`config.mk`:
```
export PLATFORM = ihp-sg13g2
export DESIGN_NAME = id_ex_operand_stage
export DESIGN_NICKNAME = d
export VERILOG_FILES = /design/src/rtl/id_ex_operand_stage.sv
export SDC_FILE = /design/constraint.sdc
export NUM_CORES = 1
export LEC_CHECK = 0
export BUFFER_PORTS_ARGS = -buffer_cell sg13g2_buf_2
export CAP_MARGIN = 0
export CORE_ASPECT_RATIO = 1.75
export CORE_UTILIZATION = 35
export CTS_CLUSTER_DIAMETER = 60
export DETAILED_ROUTE_END_ITERATION = 12
export PLACE_DENSITY = 0.7
export SYNTH_ARGS = -nofsm -noshare
export SYNTH_HDL_FRONTEND = slang
export SYNTH_SLANG_ARGS = --single-unit
```
`constraint.sdc`:
```
create_clock -name CLK -period 1.9 [get_ports CLK]
set_clock_uncertainty 0.05 [all_clocks]
set_input_delay 0.38 -clock CLK [delete_from_list [all_inputs] [get_ports CLK]]
set_output_delay 0.38 -clock CLK [all_outputs]
set_load 0.03 [all_outputs]
```
`src/rtl/id_ex_operand_stage.sv`:
```
// ID/EX operand stage: latches the decoded instruction, resolves operands
// through EX/MEM and MEM/WB bypass, and raises stall on a load-use hazard.
module id_ex_operand_stage (
  input  logic        CLK,
  input  logic        RESET,
  input  logic        valid_in,
  input  logic [4:0]  rs1_addr_in,
  input  logic [4:0]  rs2_addr_in,
  input  logic [4:0]  rd_addr_in,
  input  logic [31:0] rs1_data_in,
  input  logic [31:0] rs2_data_in,
  input  logic [31:0] imm_in,
  input  logic [4:0]  alu_op_in,
  input  logic        use_imm_in,
  input  logic        reg_write_in,
  input  logic        mem_read_in,
  input  logic        flush,
  input  logic [4:0]  exm_rd,
  input  logic        exm_reg_write,
  input  logic [31:0] exm_result,
  input  logic [4:0]  wb_rd,
  input  logic        wb_reg_write,
  input  logic [31:0] wb_result,
  output logic [31:0] alu_data1,
  output logic [31:0] alu_data2,
  output logic [4:0]  alu_opcode,
  output logic [4:0]  rd_out,
  output logic        reg_write_out,
  output logic        mem_read_out,
  output logic        valid_out,
  output logic        stall
);

  logic [4:0]  r_rs1_addr, r_rs2_addr, r_rd, r_alu_op;
  logic [31:0] r_rs1_data, r_rs2_data, r_imm;
  logic        r_use_imm, r_reg_write, r_mem_read, r_valid;

  logic        w_stall, w_bubble;
  logic [31:0] w_fwd1, w_fwd2;

  // Load-use hazard: a load in EX whose rd is read by the decode instruction.
  // rd==0 never stalls; rs2 only counts when it is actually used as operand.
  always_comb begin
    w_stall = r_mem_read & r_valid & valid_in & (r_rd != 5'd0) &
              ((r_rd == rs1_addr_in) | ((r_rd == rs2_addr_in) & ~use_imm_in));
    w_bubble = flush | w_stall | ~valid_in;
  end

  // Stage registers: reset wins, then any bubble source clears everything.
  always_ff @(posedge CLK) begin
    if (!RESET || w_bubble) begin
      r_rs1_addr  <= '0;
      r_rs2_addr  <= '0;
      r_rd        <= '0;
      r_alu_op    <= '0;
      r_rs1_data  <= '0;
      r_rs2_data  <= '0;
      r_imm       <= '0;
      r_use_imm   <= 1'b0;
      r_reg_write <= 1'b0;
      r_mem_read  <= 1'b0;
      r_valid     <= 1'b0;
    end else begin
      r_rs1_addr  <= rs1_addr_in;
      r_rs2_addr  <= rs2_addr_in;
      r_rd        <= rd_addr_in;
      r_alu_op    <= alu_op_in;
      r_rs1_data  <= rs1_data_in;
      r_rs2_data  <= rs2_data_in;
      r_imm       <= imm_in;
      r_use_imm   <= use_imm_in;
      r_reg_write <= reg_write_in;
      r_mem_read  <= mem_read_in;
      r_valid     <= 1'b1;
    end
  end

  // Bypass select: EX/MEM is younger so it beats MEM/WB; x0 never bypasses.
  always_comb begin
    w_fwd1 = r_rs1_data;
    if (exm_reg_write && exm_rd != 5'd0 && exm_rd == r_rs1_addr)
      w_fwd1 = exm_result;
    else if (wb_reg_write && wb_rd != 5'd0 && wb_rd == r_rs1_addr)
      w_fwd1 = wb_result;

    w_fwd2 = r_rs2_data;
    if (exm_reg_write && exm_rd != 5'd0 && exm_rd == r_rs2_addr)
      w_fwd2 = exm_result;
    else if (wb_reg_write && wb_rd != 5'd0 && wb_rd == r_rs2_addr)
      w_fwd2 = wb_result;
  end

  // Operands are forced to zero for a bubble so bypass inputs cannot leak in.
  always_comb begin
    alu_data1 = r_valid ? w_fwd1 : 32'd0;
    alu_data2 = r_valid ? (r_use_imm ? r_imm : w_fwd2) : 32'd0;
  end

  assign alu_opcode    = r_alu_op;
  assign rd_out        = r_rd;
  assign reg_write_out = r_reg_write;
  assign mem_read_out  = r_mem_read;
  assign valid_out     = r_valid;
  assign stall         = w_stall;

endmodule

```
==> flow_summary.yaml, run 1 <==
run:
  drv_cap: 0
final_layout:
  syn2layout_area_growth_pct: 60.2
  multi_input_area_um2: 4420
  fillers: 1803
  antennaDiodeCount: 0
  seq_area_um2: 5890
  final_nets: 1522
  utilization_pct: 56.6
  drive_above_1_share_pct: 35.8
sta:
  worst_slack_ps: -170
  maxSlewViolCount: 0
  fmax_mhz: 483
  finalSetupViolCount: 64
  period_share_pct: 109
  hold_slack_ps: 109
  tightestPinTransition_ps: 233
  hold_viol: 0
  timing.final.crit_period_ps: 2070
  rsz0062_at_grt: "yes"
  max_slew_margin_pct: 90.7
  drv_fanout: 1
routing:
  drt-total-wl_um: 33300
  drc_errors: 0
  vias: 6465
  ant_nets: 0
  drtPass1Iterations: 5
  wl_per_cell_um: 25.1
  drt_iter0_drc: 425
  vias_per_cell: 4.86
clock_network:
  clock-root-buffer: "buf_8"
  clkTransAtPathRegs_ps: 20
  cts_tree: "built"
  cts_sinks: 120
  cts_buffers: 49
  cts_htree_levels: 5
  ctsLongestPathBuffers: 3
  ctsHoldBuffers: 0
  clk_latency_ps: 360
place:
  finalWeightedCongestion: 0.558
  post-dp-hpwl_um: 26700
  pre_cts_ws_ps: -194
  portBuffers: 276
run_status:
  violations: "fanout limit, setup timing"
  status: "finished, violations left"
synth:
  yosysSeqAreaShare_pct: 49.6
  synth_xor_area_share_pct: 3.55
  ys_seq_elements: 120
  synth_cell_type_count: 29
  syn_inst: 792
  syn_area_um2: 11900
  synth_comb_area_leader: "buffers and inverters"
  ys_top_cells_by_area: "dfrbpq_1 (50%), inv_1 (10%), nor2_1 (7.5%)"
  synth_top_area_cell: "dfrbpq_1"
  synth_simple_gate_area_share_pct: 11.6
  ys_warn_count: 1
  synth.avg_cell_area_um2: 15.0
  synth_top_area_share_pct: 49.6
  muxShareOfSynthArea_pct: 4.90
  synth_compound_area_share_pct: 14.2
floorplanning:
  die-area_um2: 48500
  initial_core_util_pct: 35.3
  tap_cells: 0
  dieHeight_um: 279
  rows: 64
  fp.dieW_um: 174
  io_pins: 277
  coreArea_um2: 33600
setup_path:
  cp.arrival_ps: 1640
  crit_type: "register to output port"
  endpoint: "alu_data2[12]"
  crit_path_cell_trace: "xor2_1, nor3_2, nand4_1, buf_2, buf_8, buf_16, mux2_1, a221oi_1, buf_2"
  cp-startpoint: "r_rs2_addr[4]$_SDFF_PP0_"
  slowest_stage: "dfrbpq_1"
  path_delay_family: "buffers and inverters"
  worst-r2r-setup-slack_ps: 370
  cpPeakStageDelay_ps: 200
  end_kind: "output port"
  cp.buffers_inverters: 4
  worstPathRequired_ps: 1470
  r2r-end: "r_imm[27]$_SDFF_PP0_"
  crit_path_frequent_cell: "buf_2"
  worstPathMaxFanout: 6
  worstSetupPathDepth: 9
  reg2reg_depth: 7
  startpoint_type: "register"
  r2r_start: "rd_out[4]$_SDFF_PP0_"
pwr:
  vdd_ir_drop_max_v: 0.0125
  leakagePower_uw: 1.08
  power_density_nw_per_um2: 397
grt:
  antenna_found_initial: 0
  grtUsageTotal_pct: 9.00
  grt_overflow: 0
  grt_max_degree: 17
  grt_pass1_wl_um: 48000
  grt_pass1_vias: 6575
min_path:
  hp-class: "input port to register"
-- metrics by stage --
step                area (µm²)  total power (µW)  TNS [ps]  instances
floorplan                12700              3750     -7.39        911
global route             19000              7800    -14280       1329
global placement         16000              4000     -7730       1250
finish                   19000              7550     -6400       1329
detailed placement       16000              4010     -7980       1250
CTS                      17900              7550     -8010       1316
-- metal layers --
metal	share of wire [%]	vias up	routed length [µm]	GRT usage [%]
Metal5	0	-	0	0
Metal1	-	3491	-	-
Metal2	56	2821	18800	24.5
Metal4	4.3	0	1430	0.471
Metal3	39	153	13100	12.5
-- final cells by class --
cell class	count	share of cell area, %
sequential	120	31.0
timing repair buffer	410	26.7
multi-input combinational	402	23.3
clock buffer	49	7.92
inverter	220	6.30
tie	120	4.58
clock inverter	8	0.229
-- registers in the layout, indices dropped and copies added (netlist names) --
signal and count:
r_rs1_addr 5, rd_out 5, valid_out 1, r_imm 32
r_rs1_data 32, r_rs2_addr 5, reg_write_out 1, alu_opcode 5
mem_read_out 1, r_rs2_data 32, r_use_imm 1
-- where the power goes --
group | switching, µW | internal, µW
Combinational | 267 | 255
Clock | 1000 | 2500
Sequential | 15.3 | 3500
Total | 1290 | 6260
-- worst min path at each step --
| stage | start | end | cells past startpoint |
|---|---|---|---|
| floorplan | alu_op_in[0] | alu_opcode[0]$_SDFF_PP0_ | 2 |
| global placement | mem_read_out$_SDFF_PP0_ | r_imm[1]$_SDFF_PP0_ | 4 |
| detailed placement | rd_addr_in[4] | rd_out[4]$_SDFF_PP0_ | 3 |
| CTS | rs1_data_in[21] | r_rs1_data[21]$_SDFF_PP0_ | 3 |
| global route | rs2_data_in[20] | r_rs2_data[20]$_SDFF_PP0_ | 3 |
| finish | rs1_data_in[29] | r_rs1_data[29]$_SDFF_PP0_ | 3 |
-- repair_timing --
action                                 in CTS  in global routing
pin swaps                                  45                 57
setup endpoints to repair                  64                 64
setup buffers                              10                 13
endpoints found under the hold margin       0                  0
cloned                                      0                  0
gates resized for setup                    41                136
-- layout by cell type, fill, tap and decap left out --
cell type	count
a21oi_1	3
a21oi_2	61
a221oi_1	33
a22oi_1	1
and2_2	2
and3_1	1
buf_1	61
buf_16	28
buf_2	259
buf_4	12
buf_8	99
dfrbpq_1	114
dfrbpq_2	6
inv_1	228
mux2_1	32
nand2_1	31
nand2_2	2
nand2b_1	1
nand3_1	3
nand4_1	2
nor2_1	122
nor2_2	1
nor3_1	1
nor3_2	1
nor4_1	2
nor4_2	4
o21ai_1	67
or2_1	1
or4_1	1
or4_2	1
tiehi	120
xnor2_1	8
xor2_1	21
-- cell families (layout without fill, tap and decap cells) --
family / Yosys count / count (layout)
AOI/OAI and AO/OA: 165 / 165
and+or+nand+nor: 176 / 176
DFF: 120 / 120
other: 1 / 120
muxes: 32 / 32
xor gates and xnor gates: 29 / 29
buffers and inverters: 269 / 687
-- synth_stat cells, drive strengths merged --
cell and instances:
nand3 3, nor2 123, and2 2, tiehi 1, or4 2, nor3 2, xnor2 8, o21ai 67
buf 49, mux2 32, inv 220, a221oi 33, or2 1, and3 1, nand2b 1, nand2 33
xor2 21, a21oi 64, nand4 2, a22oi 1, dfrbpq 120, nor4 6
-- worst register-to-register path, stage delays in order, from the launching register on --
cell      delay [ps]
dfrbpq_1         210
xor2_1           120
nor4_1           200
a22oi_1          140
o21ai_1          180
buf_1            240
buf_1            200
nor2_1            70
(Power assumes the default switching activity.)
==> inputs of run 2 (changes only) <==
==> constraint.sdc (replaced) <==
create_clock -name CLK -period 2.5 [get_ports CLK]
set_clock_uncertainty 0.05 [all_clocks]
set_input_delay 0.5 -clock CLK [delete_from_list [all_inputs] [get_ports CLK]]
set_output_delay 0.5 -clock CLK [all_outputs]
set_load 0.03 [all_outputs]
==> run 2 against run 1 <==
The flow finishes with violations (fanout limit). Non-clock buffer count down 48. Worst hold slack improved by 120 ps. Utilization shrank 6.5 points. Critical path type is now input port to output port. Critical endpoint is now alu_data2[11]. Combinational power down 36%. Sequential power decreased by 24%. Register-to-register slack gained 470 ps. Sequential cell count unchanged. Largest cell class unchanged. Clock-buffer cell count unchanged.
==> flow_summary.yaml, run 2 (synthesis results as in run 1) <==
sta:
  tns_ps: 0
  fmax_mhz: 418
  finalSetupViolCount: 0
  period_share_pct: 95.7
  drv_fanout: 1
  rsz0062_at_grt: "no"
  worst_slack_ps: 108
  maxSlewViolCount: 0
  max_slew_margin_pct: 90.1
  timing.final.crit_period_ps: 2390
  hold_viol: 0
  tightestPinTransition_ps: 249
place:
  pre_cts_ws_ps: 57.9
  finalWeightedCongestion: 0.579
  dp_cells: 1222
  portBuffers: 276
  post-dp-hpwl_um: 26700
routing:
  drt_iter0_drc: 425
  vias_per_cell: 4.88
  drc_errors: 0
  drtPass1Iterations: 4
  wl_per_cell_um: 25.2
  vias: 6251
  drt-total-wl_um: 32300
  ant_nets: 0
floorplanning:
  tap_cells: 0
  coreArea_um2: 33600
  initial_core_util_pct: 35.3
  die-area_um2: 48500
  fp.dieW_um: 174
  dieHeight_um: 279
  rows: 64
  io_pins: 277
grt:
  grt_pass1_vias: 6407
  grt_pass1_wl_um: 47400
  grt_util_metal3_pct: 12.6
  grt_max_degree: 17
  grtUsagemetal4_pct: 0.320
  antenna_found_initial: 0
  grtUsageTotal_pct: 8.98
  busiest_layer: "Metal2"
  grt_overflow: 0
  gr-usage-metal2_pct: 24.5
setup_path:
  cp.arrival_ps: 1840
  crit_type: "input port to output port"
  crit_path_cell_trace: "buf_2, or4_1, o21ai_1, nor4_2, and2_1, buf_1, a221oi_1, buf_2"
  worstPathMaxFanout: 6
  crit_path_frequent_cell: "buf_2"
  end_kind: "output port"
  startpoint_type: "input port"
  slowest_stage: "or4_1"
  cpPeakStageDelay_ps: 220
  worstPathRequired_ps: 1950
final_layout:
  stdcell_count: 1281
  layout_commonest_cell: "buf_2"
  syn2layout_area_growth_pct: 41.7
  largestRegisters: "r_imm (32), r_rs1_data (32), r_rs2_data (32)"
  fillers: 2056
  drive_above_1_share_pct: 27.6
  antennaDiodeCount: 0
  final_cell_mix: "buf_2 (292), inv_1 (228), nor2_1 (122), dfrbpq_1 (120), tiehi (120)"
  final_nets: 1474
clock_network:
  cts_tree: "built"
  cts_htree_levels: 5
  ctsLongestPathBuffers: 3
  cts_buffers: 49
  ctsHoldBuffers: 0
  clock-root-buffer: "buf_8"
  cts_sinks: 120
  clkTransAtPathRegs_ps: 20
  clk_latency_ps: 360
run_status:
  status: "finished, violations left"
  violations: "fanout limit"
run:
  drv_cap: 0
min_path:
  hp-class: "input port to register"
pwr:
  power_density_nw_per_um2: 338
  vdd_ir_drop_max_v: 0.00429
  leakagePower_uw: 1.13
run 2: final timing paths:
check	startpoint	to	slack, ps	cells after the start
max	exm_rd[2]	alu_data2[11]	110	8
min	rs1_data_in[13]	r_rs1_data[13]$_SDFF_PP0_	230	3
max reg2reg	valid_out$_DFF_P_	r_rs2_data[25]$_SDFF_PP0_	840	7
min reg2reg	mem_read_out$_SDFF_PP0_	valid_out$_DFF_P_	470	4
run 2: metal layers:
metal	routed length [µm]	vias to the layer above
Metal1	-	3380
Metal2	18200	2716
Metal3	13000	155
Metal4	1150	0
Metal5	0	-
run 2: timing repair:
action                     CTS  global route
setup buffers                0             2
setup endpoints to repair    0            26
resized for setup            0             2
run 2: layout make-up:
cell class	instances	area [µm²]	area share, %
Clock inverter	8	43.5	0.259
Timing Repair Buffer	362	3240	19.3
Sequential cell	120	5880	35.0
Clock buffer	49	1500	8.95
Multi-Input combinational cell	402	4060	24.2
Inverter	220	1200	7.13
Tie cell	120	871	5.18
run 2: worst max-delay path: cells and delay by family:
family                 cells  cell delay, ps
buffers and inverters      3             420
and+or+nand+nor            3             510
AOI/OAI and AO/OA          2             400
run 2: report_power, final:
| group | total, µW | internal (µW) | switching, µW |
|---|---|---|---|
| Clock | 2660 | 1900 | 761 |
| Combinational | 333 | 150 | 183 |
| Sequential | 2670 | 2660 | 12.2 |
run 2: stage by stage:
step | hold WS [ps] | total power [µW] | cell area, µm² | utilization, %
4_1_cts | 198 | 5710 | 16800 | 50.0
6_report | 227 | 5670 | 16800 | 50.1
3_5_place_dp | 469 | 3020 | 15200 | 45.4
2_1_floorplan | 534 | 2850 | 12700 | -
3_3_place_gp | 459 | 3020 | 15200 | 45.4
5_1_grt | 190 | 5870 | 16800 | 50.1
==> inputs of run 3 (changes only) <==
--- a/config.mk
+++ b/config.mk
@@ -5,13 +5,14 @@
 export SDC_FILE = /design/constraint.sdc
 export NUM_CORES = 1
 export LEC_CHECK = 0
+export ABC_AREA = 1
 export BUFFER_PORTS_ARGS = -buffer_cell sg13g2_buf_2
 export CAP_MARGIN = 0
 export CORE_ASPECT_RATIO = 1.75
 export CORE_UTILIZATION = 35
 export CTS_CLUSTER_DIAMETER = 60
 export DETAILED_ROUTE_END_ITERATION = 12
-export PLACE_DENSITY = 0.7
+export PLACE_DENSITY = 0.69
 export SYNTH_ARGS = -nofsm -noshare
 export SYNTH_HDL_FRONTEND = slang
 export SYNTH_SLANG_ARGS = --single-unit
==> run 3 against run 2 <==
The flow still finishes with violations (fanout limit). Combinational power grew 14%. Fmax rose by 3.8%. Global-route usage is 0.11 points lower. Clock-buffer cell count stayed put. Cell count increased by 2.7%. Critical path type unchanged. Largest cell class unchanged. Largest power group is now clock.
==> flow_summary.yaml, run 3 <==
run_status:
  status: "finished, violations left"
  violations: "fanout limit"
setup_path:
  worstPathMaxFanout: 8
  end_kind: "output port"
  crit_path_cell_trace: "buf_2, xor2_1, nor3_1, nand3_1, buf_4, buf_1, buf_1, nor2b_1, nor2_1, a21oi_1, buf_2"
  cpPeakStageDelay_ps: 180
  path_delay_family: "buffers and inverters"
  cp.buffers_inverters: 5
  cp-startpoint: "exm_rd[4]"
  cp.arrival_ps: 1750
  worstPathRequired_ps: 1950
  r2r_start: "valid_out$_DFF_P_"
  crit_type: "input port to output port"
  worst-r2r-setup-slack_ps: 840
  slowest_stage: "nand3_1"
  startpoint_type: "input port"
sta:
  tightestPinTransition_ps: 250
  max_slew_margin_pct: 90.0
  tns_ps: 0
  maxSlewViolCount: 0
  finalSetupViolCount: 0
  timing.final.crit_period_ps: 2300
  rsz0062_at_grt: "no"
  fmax_mhz: 434
  period_share_pct: 92.2
  hold_viol: 0
  drv_fanout: 1
routing:
  wl_metal3_um: 14300
  ant_nets: 0
  wl_metal2_um: 18200
  vias: 6574
  wl_per_cell_um: 25.3
  drtPass1Iterations: 4
  drt_iter0_drc: 414
  drt-total-wl_um: 33300
  vias_per_cell: 5.00
  dr_wl_metal4_um: 803
  drc_errors: 0
synth:
  synth_commonest_cells: "nor2b_1 (181), dfrbpq_1 (120), o21ai_1 (96)"
  ys_seq_elements: 120
  syn_area_um2: 12300
  synth_top_area_share_pct: 47.7
  yosysSeqAreaShare_pct: 47.7
  ys_warn_count: 1
  synth.most_common_cell: "nor2b_1"
  synth_top_area_cell: "dfrbpq_1"
  ys.flop_type: "dfrbpq_1"
  ys_top_cells_by_area: "dfrbpq_1 (48%), nor2b_1 (13%), o21ai_1 (7.1%)"
  synth_cell_type_count: 25
  synth.avg_cell_area_um2: 15.0
  syn_inst: 822
grt:
  antenna_found_initial: 0
  grt_overflow: 0
  grtUsageTotal_pct: 8.87
  grt_pass1_vias: 6746
  grt_pass1_wl_um: 48700
  grt_max_degree: 17
floorplanning:
  fp.dieW_um: 177
  dieHeight_um: 283
  io_pins: 277
  initial_core_util_pct: 35.5
  rows: 65
  die-area_um2: 50100
  tap_cells: 0
  coreArea_um2: 34700
min_path:
  hold_path.startpoint: "rs1_data_in[20]"
  hp-class: "input port to register"
final_layout:
  final_nets: 1509
  syn2layout_area_growth_pct: 39.7
  fillers: 2133
  antennaDiodeCount: 0
  layout_commonest_cell: "buf_2"
  final_cell_mix: "buf_2 (287), nor2b_1 (181), dfrbpq_1 (120), tiehi (120), o21ai_1 (96)"
  stdcell_count: 1316
  drive_above_1_share_pct: 28.8
  largestRegisters: "r_imm (32), r_rs1_data (32), r_rs2_data (32)"
  seq_area_um2: 5880
  multi_input_area_um2: 5170
place:
  finalWeightedCongestion: 0.577
  post-dp-hpwl_um: 27500
  dp_cells: 1259
  portBuffers: 276
pwr:
  leakagePower_uw: 1.19
  power_density_nw_per_um2: 333
  vdd_ir_drop_max_v: 0.00765
clock_network:
  clk_latency_ps: 370
  cts_resized: 0
  cts_sinks: 120
  clock-root-buffer: "buf_8"
  cts_setup_buffers: 0
  ctsLongestPathBuffers: 3
  clkTransAtPathRegs_ps: 30
  cts_tree: "built"
  cts_buffers: 49
  ctsHoldBuffers: 0
  cts_htree_levels: 5
run:
  drv_cap: 0
## run 3: changes by cell type after synthesis, sizes merged, moves of 5 or more
cell	change
nor2b	+182
inv	-147
nand3	+65
nor2	-45
nand2	+37
a221oi	-32
mux2	-32
a21oi	-29
o21ai	+29
buf	+11
xor2	-7
nor3	+5
nor4	-5
## run 3: cell type report
class / instances / share of cell area [%]
tie cells: 120 / 5.06
inverters: 73 / 2.32
multi-input cells: 568 / 30.0
repair buffers: 378 / 19.4
clock buffers: 49 / 8.74
clock inverters: 8 / 0.253
flip-flops and latches: 120 / 34.2
## run 3: worst paths after layout
check / depth (start not counted) / endpoint
worst max register to register: 9 / r_imm[5]$_SDFF_PP0_
worst min register to register: 6 / r_rs1_data[13]$_SDFF_PP0_
worst min-delay path: 2 / r_rs1_data[20]$_SDFF_PP0_
worst max-delay path: 11 / alu_data2[4]
## run 3: where the power goes
part	total [µW]	internal (µW)	switching, µW
Sequential	2670	2660	12.8
Combinational	378	194	184
Clock	2680	1900	773
## run 3: cell families (layout without fill, tap and decap cells)
| logic type | count (synthesis) | in the layout | synth area share (%) |
|---|---|---|---|
| simple gates | 410 | 410 | 29.1 |
| flops | 120 | 120 | 47.7 |
| buf+inv | 133 | 508 | 10.3 |
| xor+xnor | 26 | 26 | 3.06 |
| compound gates | 132 | 132 | 9.77 |
| other cells | 1 | 120 | 0.0589 |
## run 3: metrics by stage
stage | setup slack [ps] | hold slack, ps | utilization, % | cell area (µm²) | power (µW)
2_1_floorplan | 577 | 539 | - | 13200 | 2910
3_3_place_gp | 204 | 603 | 45.1 | 15700 | 3060
3_5_place_dp | 169 | 604 | 45.1 | 15700 | 3070
4_1_cts | 152 | 205 | 49.6 | 17200 | 5760
5_1_grt | 5.45 | 193 | 49.6 | 17200 | 5910
6_report | 195 | 230 | 49.6 | 17200 | 5730
## run 3: layer usage
metal	global-route usage, %	up-vias	share of wire [%]
Metal2	22.8	2886	55
Metal1	-	3555	-
Metal4	0.115	0	2.4
Metal5	0	-	0
Metal3	13.5	133	43
